File: src/rtl/core_bpu_ras.sv
// rtl/core_bpu_ras.sv - return address stack with speculative push/pop and misprediction recovery
module core_bpu_ras #(
  parameter int DEPTH = 8,
  parameter int PTR_W = 3
) (
  input  logic             clk,
  input  logic             rst,
  input  logic             f_valid_i,
  input  logic [1:0]       f_type_i,
  input  logic [31:0]      f_pc_i,
  output logic [31:0]      top_o,
  output logic             top_valid_o,
  output logic [PTR_W-1:0] ptr_o,
  input  logic             c_valid_i,
  input  logic             c_miss_i,
  input  logic [1:0]       c_type_i,
  input  logic [PTR_W-1:0] c_ptr_i,
  input  logic [31:0]      c_pc_i
);

  localparam logic [1:0] TYPE_CALL = 2'd1;
  localparam logic [1:0] TYPE_RET  = 2'd2;

  logic [31:0]      stack_q [DEPTH];
  logic [31:0]      stack_d [DEPTH];
  logic [DEPTH-1:0] valid_q;
  logic [DEPTH-1:0] valid_d;
  logic [PTR_W-1:0] ptr_q;
  logic [PTR_W-1:0] ptr_d;
  logic [PTR_W-1:0] ptr_inc;
  logic [PTR_W-1:0] ptr_dec;
  logic             recover;

  assign recover = c_valid_i && c_miss_i;
  // Pointer arithmetic wraps naturally at PTR_W bits, giving modulo-DEPTH behaviour.
  assign ptr_inc = ptr_q + PTR_W'(1);
  assign ptr_dec = ptr_q - PTR_W'(1);

  always_comb begin
    stack_d = stack_q;
    valid_d = valid_q;
    ptr_d   = ptr_q;
    if (recover) begin
      // The jump unit's checkpoint is authoritative; any fetch update this cycle is dropped.
      ptr_d = c_ptr_i;
      if (c_type_i == TYPE_CALL) begin
        stack_d[c_ptr_i] = c_pc_i + 32'd4;
        valid_d[c_ptr_i] = 1'b1;
      end
    end else if (f_valid_i) begin
      if (f_type_i == TYPE_CALL) begin
        ptr_d            = ptr_inc;
        stack_d[ptr_inc] = f_pc_i + 32'd4;
        valid_d[ptr_inc] = 1'b1;
      end else if (f_type_i == TYPE_RET) begin
        ptr_d = ptr_dec;
      end
    end
  end

  always_ff @(posedge clk or posedge rst) begin
    if (rst) begin
      stack_q <= '{default: '0};
      valid_q <= '0;
      ptr_q   <= '0;
    end else begin
      stack_q <= stack_d;
      valid_q <= valid_d;
      ptr_q   <= ptr_d;
    end
  end

  assign top_o       = stack_q[ptr_q];
  assign top_valid_o = valid_q[ptr_q];
  assign ptr_o       = ptr_q;

endmodule

File: config.mk
export PLATFORM = ihp-sg13g2
export DESIGN_NAME = core_bpu_ras
export DESIGN_NICKNAME = d
export VERILOG_FILES = /design/src/rtl/core_bpu_ras.sv
export SDC_FILE = /design/constraint.sdc
export NUM_CORES = 1
export LEC_CHECK = 0
export BUFFER_PORTS_ARGS = -buffer_cell sg13g2_buf_2
export CORE_AREA = 30 30 262 265
export CTS_CLUSTER_SIZE = 6
export DETAILED_ROUTE_END_ITERATION = 8
export DIE_AREA = 0 0 292 295
export PLACE_DENSITY = 0.68
export SLEW_MARGIN = 20
export SYNTH_ARGS = -nofsm -noshare
export SYNTH_HDL_FRONTEND = slang
export SYNTH_SLANG_ARGS = --single-unit
export TNS_END_PERCENT = 10
File: constraint.sdc
create_clock -name clk -period 15 [get_ports clk]
set_clock_uncertainty 0.15 [all_clocks]
set_input_delay 3 -clock clk [delete_from_list [all_inputs] [get_ports clk]]
set_output_delay 3 -clock clk [all_outputs]
set_load 0.01 [all_outputs]
-- Word level (Yosys, flattened, before mapping)
Cells that the tools add are included.
- flip-flop bits (word level): 267
- equality and inequality tests: 4
- add/subtract/negate cells: 4
- muxes and demuxes: 27
- $lt $le $gt $ge: 10
- reductions and logical operators: 10
- bitwise operators: 5
- operator list (operator ; count):
    $mux W256 ; 4
    $bwmux W256 ; 2
    $demux W32 S3 ; 2
    $mux W32 ; 4
    $bmux W32 S3 ; 1
    $add A32 B3 Y32 const B ; 2
    $mux W8 ; 4
    $or A8 B8 Y8 ; 2
    $ge A4 B4 Y1 const B ; 3
    $lt A3 B4 Y1 const B ; 3
    $mux W3 ; 4
    $not A3 Y4 ; 3
    $lt A4 B1 Y1 const B ; 2
    $demux W1 S3 ; 2
    $ge A3 B1 Y1 const B ; 2
    $logic_and A1 B1 Y1 ; 5
    $eq A2 B1 Y1 const B ; 2
    $reduce_bool A2 Y1 ; 2
    $add A3 B1 Y3 const B ; 1
    $bmux W1 S3 ; 1
    $mux W1 ; 3
    $reduce_and A3 Y1 ; 1
    $reduce_bool A3 Y1 ; 1
    $sub A3 B1 Y3 const B ; 1
    3 further kinds ; 3

-- Logic depth before layout (Yosys ltp)
Gate-level depths: netlist of run 1.
- depth in word-level cells: 10
- mapped depth: 10
- mapped depth without buffers: 6

-- Worst setup path before layout of run 1
Ideal clock, no wire load.
- kind: reg2out
- start point: register ptr_q[0] (netlist: ptr_o[0])
- end point: output port top_o[10]
- data required time: 11.850 ns
- path buffers: 3
- stages on the path, launching flop included: 6
- data arrival time: 1.448 ns
- setup slack: 10.402 ns
- cells stage by stage: dfrbpq_1 buf_2 buf_1 buf_1 mux4_1 mux2_1
- word-level cells in the longest chain between the ends: 4
- ends and longest elaborated chain (element ; line ; RTL):
    from (decl) ; 28 ; logic [PTR_W-1:0] ptr_q;
    from (signal assigned) ; 69 ; ptr_q <= ptr_d;
    $not A3 Y4 (not written as such) ; 73 ; assign top_o = stack_q[ptr_q];
    $bmux W32 S3 ; 73 ;
    $mux W32 (not written as such) (2 in a row) ; 73 ;
    to (decl) ; 11 ; output logic [31:0] top_o,
No other way between the ends. The select of a mux whose other input is x is not followed.

-- Worst setup path in the final report of run 1
- start point: register ptr_q[0] (netlist: ptr_o[0])
- end point: output port top_o[24]
The elaborated chain is that of the path after synthesis.

==> flow_summary.yaml, run 1 <==
timing:
  worst_pin_slew_ns: 0.789
  clock.fmax_mhz: 183
  period_minus_slack_ns: 5.46
  fin_crit_sh_pct: 36.4
  relSlewSlack_pct: 68.5
  slew_viol_final: 0
  drv_fanout: 0
  hold_viol_final: 0
  setup_viol: 0
  rsz0062_at_grt: "false"
  final.setup.tns_ns: 0
logic_synthesis:
  synth_ff_type: "dfrbpq_1"
  yosysWarningCount: 1
  yosysTopAreaCell: "dfrbpq_1"
  synth_commonest_cells: "267 x dfrbpq_1, 257 x a22oi_1, 227 x nand2_1"
  netlist_instances: 1419
  synth.avg_cell_area_um2: 18.3
  synthMostInstantiatedCell: "dfrbpq_1"
  synth_area_leaders: "dfrbpq_1 50%, a22oi_1 11%, mux4_1 9.7%, o21ai_1 7.6%, nand2_1 6.3%"
  ys_seq_area_share_pct: 50.4
  synth.distinct_cells: 28
  synth_top_area_share_pct: 50.4
  ys_ff_latch: 267
  syn_area_mm2: 0.0260
  synth_fp_nets: 1495
final_layout:
  num_antenna_cells: 0
  final_cells: 1631
  final_util_pct: 54.7
  area_growth_syn_to_layout_pct: 14.1
  fillers: 2902
  multiInputGateArea_mm2: 0.0118
  layout.nets: 1705
  drive_gt1_share_pct: 10.5
  regArea_mm2: 0.0131
power_and_ir_drop:
  p_leak_nw: 1730
  irDropWorstVdd_uv: 1440
  power_density_mw_per_mm2: 96.7
detailed_routing:
  drt_wl_total_um: 69700
  num_vias: 13000
  drt_iter0_drc: 1039
  drtPass1Iterations: 4
  wl_per_cell_um: 42.8
  via_per_inst: 7.99
  ant_nets: 0
  drc: 0
cts:
  insertion_delay_ns: 0.32
  cts_max_level: 3
  path_clk_slew_ns: 0.02
  cts_resized: 0
  cts.sinks: 267
  cts_hold_buf: 0
  clockBufferDepth: 3
  cts_tree: "built"
  cts_root_buf: "buf_8"
  post-cts-setup-buffers: 0
  cts_made_buffers: 54
placed_design:
  place_congestion: 0.542
  port_buffers: 111
  dpl.hpwl_um: 51400
  dp.cells: 1573
worst_setup_path:
  cp_num_buf_inv: 4
  cpMaxStageDelayCell: "buf_1"
  critical_path_required_ns: 11.85
  crit_chain: "buf_1 > buf_1 > buf_1 > mux4_1 > mux2_1 > buf_2"
  ff2ff_setup_slack_ns: 12.00
  startpoint_type: "register"
  worst_path_most_repeated_cell: "buf_1"
  cp_max_fo: 8
  cpPeakStageDelay_ns: 0.42
  arrival_ns: 2.31
  critical_path.top_delay_family: "buffers and inverters"
  critPathKind: "reg2out"
  end_kind: "primary output"
flow_run:
  cap_violations: 0
global_routing:
  grt_pass1_wl_um: 101000
  grt_max_degree: 9
  track_usage_pct: 10.3
  antenna_found_initial: 0
  grt_pass1_vias: 12800
  grt_overflow: 0
outcome:
  outcome: "complete, no violations"
floorplanning:
  fp.dieW_um: 292
  pin_count: 112
  dieArea_mm2: 0.0861
  core-area_mm2: 0.0542
  start_util_pct: 47.9
  std_cell_rows: 62
  die_h_um: 295
  tap_cells: 0
hold_path:
  holdCritPathClass: "reg2reg"
==> area by class of cell <==
cell class                      count  area share [%]
Sequential cell                   267            44.1
Clock buffer                       58            8.14
Timing Repair Buffer              279            7.51
Inverter                           14           0.257
Multi-Input combinational cell   1013            40.0
==> logic make-up after synthesis <==
family | count (synthesis) | synth area share (%)
DFF | 267 | 50.4
AOI/OAI and AO/OA | 478 | 18.5
buffers and inverters | 139 | 4.05
xor gates and xnor gates | 61 | 3.41
muxes | 100 | 12.1
and+or+nand+nor | 374 | 11.7
==> cell usage in the layout, fill, tap and decap left out, drive strengths merged, types with 16 or more instances in the layout <==
cell,count
a22oi,257
and2,19
buf,337
dfrbpq,267
mux2,34
mux4,66
nand2,228
nand3,26
nor2,31
nor3,16
o21ai,218
xnor2,42
xor2,19
==> metrics by stage <==
step	power (mW)	area, um2	hold WS (ns)	setup WS, ns
finish	2.87	29600	0.128	9.54
CTS	2.86	29600	0.130	9.50
floorplan	1.92	26000	0.110	7.13
detailed placement	2.11	27200	0.124	9.68
global route	2.96	29600	0.138	9.40
global placement	2.10	27200	0.119	9.75
==> path summary, 6_finish.rpt <==
path | from | to | depth (start not counted)
max | ptr_o[0] | top_o[24] | 6
max reg2reg | ptr_o[0] | stack_q[126] | 10
max in group asynchronous | rst | stack_q[77] | 8
min reg2reg | valid_q[0] | valid_q[0] | 1
min | valid_q[0] | valid_q[0] | 1
min in group asynchronous | rst | stack_q[219] | 2
==> per-layer routing <==
metal,up-vias,global-route usage (%),wire length [um]
Metal1,6001,-,-
Metal2,6432,24.6,33400
Metal3,589,16.9,32200
Metal4,6,0.412,4040
Metal5,-,0.0160,65
==> report_power, final <==
| part | switching [mW] | internal, mW |
|---|---|---|
| clock network | 0.239 | 0.510 |
| registers | 0.113 | 1.41 |
| logic | 0.285 | 0.310 |
==> flip-flops by register name, summed over array words and instances, names as in the netlist <==
register,flops
ptr_o,3
stack_q,256
valid_q,8
Power figures use the tool's default switching activity.
==> inputs of run 2 (changes only) <==
- PLACE_DENSITY: 0.68 -> 0.71
- clock period: 15 -> 4.8 ns (I/O delays scaled with it)
==> flow_summary.yaml, run 2 (same netlist as run 1, synthesis figures left out) <==
detailed_routing:
  drt_iter0_drc: 965
  ant_nets: 0
  num_vias: 13300
  wl_per_cell_um: 43.2
  via_per_inst: 8.09
  drc: 0
  drt_wl_total_um: 70900
  drtPass1Iterations: 5
cts:
  cts_made_buffers: 54
  cts_tree: "built"
  cts.sinks: 267
  post-cts-setup-buffers: 0
  path_clk_slew_ns: 0.02
  cts_root_buf: "buf_8"
  clockBufferDepth: 3
  insertion_delay_ns: 0.32
  cts_max_level: 3
  cts_hold_buf: 0
  cts_resized: 0
placed_design:
  port_buffers: 111
  dpl-instance-area_mm2: 0.0273
  dpl.hpwl_um: 53500
  place_congestion: 0.544
timing:
  hold_viol_final: 0
  clock.fmax_mhz: 329
  slew_viol_final: 0
  final.setup.tns_ns: 0
  rsz0062_at_grt: "false"
  period_minus_slack_ns: 3.04
  setup_viol: 0
  relSlewSlack_pct: 76.7
  worst_pin_slew_ns: 0.584
  drv_fanout: 0
  fin_crit_sh_pct: 63.2
floorplanning:
  core-area_mm2: 0.0542
  tap_cells: 0
  die_h_um: 295
  std_cell_rows: 62
  start_util_pct: 47.9
  pin_count: 112
  fp.dieW_um: 292
  dieArea_mm2: 0.0861
global_routing:
  grt_max_degree: 9
  grt_pass1_vias: 13200
  grt_pass1_wl_um: 104000
  antenna_found_initial: 0
  grt_overflow: 0
  track_usage_pct: 10.6
final_layout:
  regMostFlops: "stack_q"
  final_cell_mix: "267 x dfrbpq_1, 257 x a22oi_1, 227 x nand2_1, 218 x o21ai_1, 176 x buf_1"
  final_area_mm2: 0.0297
  drive_gt1_share_pct: 10.6
  final_util_pct: 54.8
  num_antenna_cells: 0
  layout_commonest_cell: "dfrbpq_1"
  area_growth_syn_to_layout_pct: 14.4
  fillers: 2861
  largest_reg_flops: 256
  layout.nets: 1714
power_and_ir_drop:
  irDropWorstVdd_uv: 5570
  power.total_mw: 8.97
  p_leak_nw: 1730
  power_density_mw_per_mm2: 302
outcome:
  outcome: "complete, no violations"
worst_setup_path:
  critPathKind: "reg2out"
  cpMaxStageDelayCell: "buf_1"
  critical_path_required_ns: 3.69
  arrival_ns: 1.93
  cpPeakStageDelay_ns: 0.45
  cp_max_fo: 8
  startpoint_type: "register"
  crit_chain: "buf_1 > buf_1 > mux4_1 > mux2_1 > buf_2"
  cp_num_buf_inv: 3
  end_kind: "primary output"
  worst_path_most_repeated_cell: "buf_1"
  critical_path.top_delay_family: "buffers and inverters"
flow_run:
  cap_violations: 0
hold_path:
  holdCritPathClass: "reg2reg"
-- run 2: cell count changes in the layout (fill, tap and decap cells not counted) --
cell,before,now
inv_2,0,1
inv_1,14,13
buf_1,168,176
buf_2,111,112
-- run 2: area by class of cell --
cell class	instances	area [um2]	area share, %
Clock buffer	58	2410	8.12
Inverter	14	78.0	0.263
Multi-Input combinational cell	1013	11800	39.9
Sequential cell	267	13100	44.0
Timing Repair Buffer	288	2290	7.72
-- run 2: path summary, 6_finish.rpt --
check	startpoint	end	slack, ns	depth (start not counted)
worst max-delay path	ptr_o[0]	top_o[23]	1.76	5
worst min-delay path	stack_q[63]	stack_q[63]	0.13	2
worst max register to register	ptr_o[0]	stack_q[178]	1.82	9
worst min register to register	stack_q[63]	stack_q[63]	0.13	2
max in group asynchronous	rst	stack_q[111]	2.50	7
min in group asynchronous	rst	stack_q[221]	0.78	2
-- run 2: routing by layer --
metal   global-route usage [%]  up-vias  wire (um)
Metal5                       0        -        106
Metal4                   0.357       12       4940
Metal3                    17.3      711      32500
Metal2                    25.6     6516      33300
Metal1                       -     6024          -
-- run 2: stage by stage --
step | hold slack, ns | worst slack [ns] | std cells
6_report | 0.130 | 1.76 | 1640
5_1_grt | 0.144 | 1.65 | 1640
4_1_cts | 0.130 | 1.74 | 1640
3_5_place_dp | 0.124 | 1.57 | 1582
3_3_place_gp | 0.122 | 1.66 | 1582
2_1_floorplan | 0.110 | 1.20 | 1419
-- run 2: worst reg2reg max path, delay by kind of cell (launching register included) --
family,cells,stage delay [ns]
buffers and inverters,4,1.16
AO/OA/AOI/OAI,3,0.63
flip-flops,1,0.20
AND/OR/NAND/NOR,2,0.68
-- run 2: report_power, final --
group          internal (mW)  total [mW]  switching [mW]
sequential              4.40        4.75           0.355
clock                   1.59        2.34           0.748
combinational          0.971        1.88           0.909
total                   6.96        8.97            2.01
==> inputs of run 3 (changes only) <==
- PLACE_DENSITY: 0.71 -> 0.68
- clock period: 4.8 -> 3 ns (I/O delays scaled with it)
==> flow_summary.yaml, run 3 (same netlist as run 1, synthesis figures left out) <==
floorplanning:
  dieArea_mm2: 0.0861
  die_h_um: 295
  core-area_mm2: 0.0542
  start_util_pct: 47.9
  pin_count: 112
  std_cell_rows: 62
  fp.dieW_um: 292
  tap_cells: 0
placed_design:
  dp.cells: 1595
  place_congestion: 0.542
  dpl.hpwl_um: 53200
  port_buffers: 111
global_routing:
  antenna_found_initial: 0
  track_usage_pct: 10.7
  grt_overflow: 0
  grt_pass1_vias: 13000
  grt_pass1_wl_um: 104000
  grt_max_degree: 9
cts:
  cts_root_buf: "buf_8"
  insertion_delay_ns: 0.32
  post-cts-setup-buffers: 0
  cts_made_buffers: 54
  path_clk_slew_ns: 0.02
  clockBufferDepth: 3
  cts.sinks: 267
  cts_max_level: 3
  cts_resized: 0
  cts_hold_buf: 0
  cts_tree: "built"
detailed_routing:
  drtPass1Iterations: 6
  drt_iter0_drc: 1045
  wl_per_cell_um: 43.3
  drt_wl_total_um: 71600
  dr_wl_metal3_um: 33200
  drc: 0
  via_per_inst: 7.99
  dr_wl_metal4_um: 5280
  wl_metal2_um: 32900
  ant_nets: 0
  num_vias: 13200
timing:
  whs_ns: 0.127
  worst_pin_slew_ns: 0.819
  clock.fmax_mhz: 394
  fin_crit_sh_pct: 84.7
  final.setup.tns_ns: 0
  hold_viol_final: 0
  period_minus_slack_ns: 2.54
  slew_viol_final: 0
  rsz0062_at_grt: "false"
  drv_fanout: 0
  setup_viol: 0
  relSlewSlack_pct: 67.3
worst_setup_path:
  endpoint: "top_o[13]"
  crit_start: "ptr_o[1]"
  reg2reg_depth: 7
  rr_startpoint: "ptr_o[2]"
  critPathKind: "reg2out"
  critical_path_required_ns: 2.25
  startpoint_type: "register"
  end_kind: "primary output"
  arrival_ns: 1.79
  cp_max_fo: 8
  r2r-end: "stack_q[92]"
  ff2ff_setup_slack_ns: 0.60
final_layout:
  layout.nets: 1727
  area_growth_syn_to_layout_pct: 15.1
  final_cells: 1653
  final_cell_mix: "267 x dfrbpq_1, 257 x a22oi_1, 227 x nand2_1, 218 x o21ai_1, 164 x buf_1"
  layout_commonest_cell: "dfrbpq_1"
  num_antenna_cells: 0
  regMostFlops: "stack_q"
  drive_gt1_share_pct: 12.0
  largest_reg_flops: 256
power_and_ir_drop:
  p_leak_nw: 1720
  irDropWorstVdd_uv: 13000
  power.total_mw: 14.3
  power_density_mw_per_mm2: 480
flow_run:
  cap_violations: 0
hold_path:
  holdCritPathClass: "reg2reg"
outcome:
  outcome: "complete, no violations"
## run 3: cell count changes in the layout (fill, tap and decap cells not counted), sizes merged
cell / delta
buf: +13
## run 3: cell type report
cell class	count	area [um2]
Fill cell	2891	24300
Sequential cell	267	13100
Multi-Input combinational cell	1013	11800
Timing Repair Buffer	301	2480
Clock buffer	58	2410
Inverter	14	81.6
## run 3: through the flow
| step | worst slack, ns | area, um2 | utilization (%) |
|---|---|---|---|
| final | 0.460 | 29900 | 55.2 |
| after detailed placement | 0.243 | 27500 | 50.7 |
| after global routing | 0.321 | 29900 | 55.2 |
| after CTS | 0.448 | 29900 | 55.2 |
| after floorplan | 0.802 | 26000 | - |
| after global placement | 0.274 | 27500 | 50.7 |
## run 3: worst min-delay path by stage
stage / start / to / slack (ns) / cells past startpoint
after CTS: stack_q[255] / stack_q[255] / 0.13 / 2
after global placement: stack_q[236] / stack_q[236] / 0.12 / 2
after detailed placement: stack_q[255] / stack_q[255] / 0.12 / 2
final: valid_q[0] / valid_q[0] / 0.13 / 1
after global routing: stack_q[87] / stack_q[87] / 0.14 / 2
after floorplan: stack_q[211] / stack_q[211] / 0.11 / 2
## run 3: per-layer routing
| layer | GRT usage (%) | up-vias | share of wire (%) |
|---|---|---|---|
| Metal3 | 17.7 | 723 | 46 |
| Metal1 | - | 6041 | - |
| Metal4 | 0.532 | 26 | 7.4 |
| Metal2 | 25.2 | 6416 | 46 |
| Metal5 | 0 | - | 0.32 |
## run 3: critical path, stage by stage (launching register included)
cell      delay (ns)
dfrbpq_1        0.24
buf_4           0.17
buf_1           0.27
buf_1           0.32
mux4_1          0.21
mux2_1          0.15
buf_2           0.10
## run 3: power breakdown
part           total, mW  internal, mW  switching (mW)
registers           7.61          7.03           0.579
clock network       3.74          2.55            1.19
logic               3.00          1.57            1.43
total               14.3          11.1            3.20
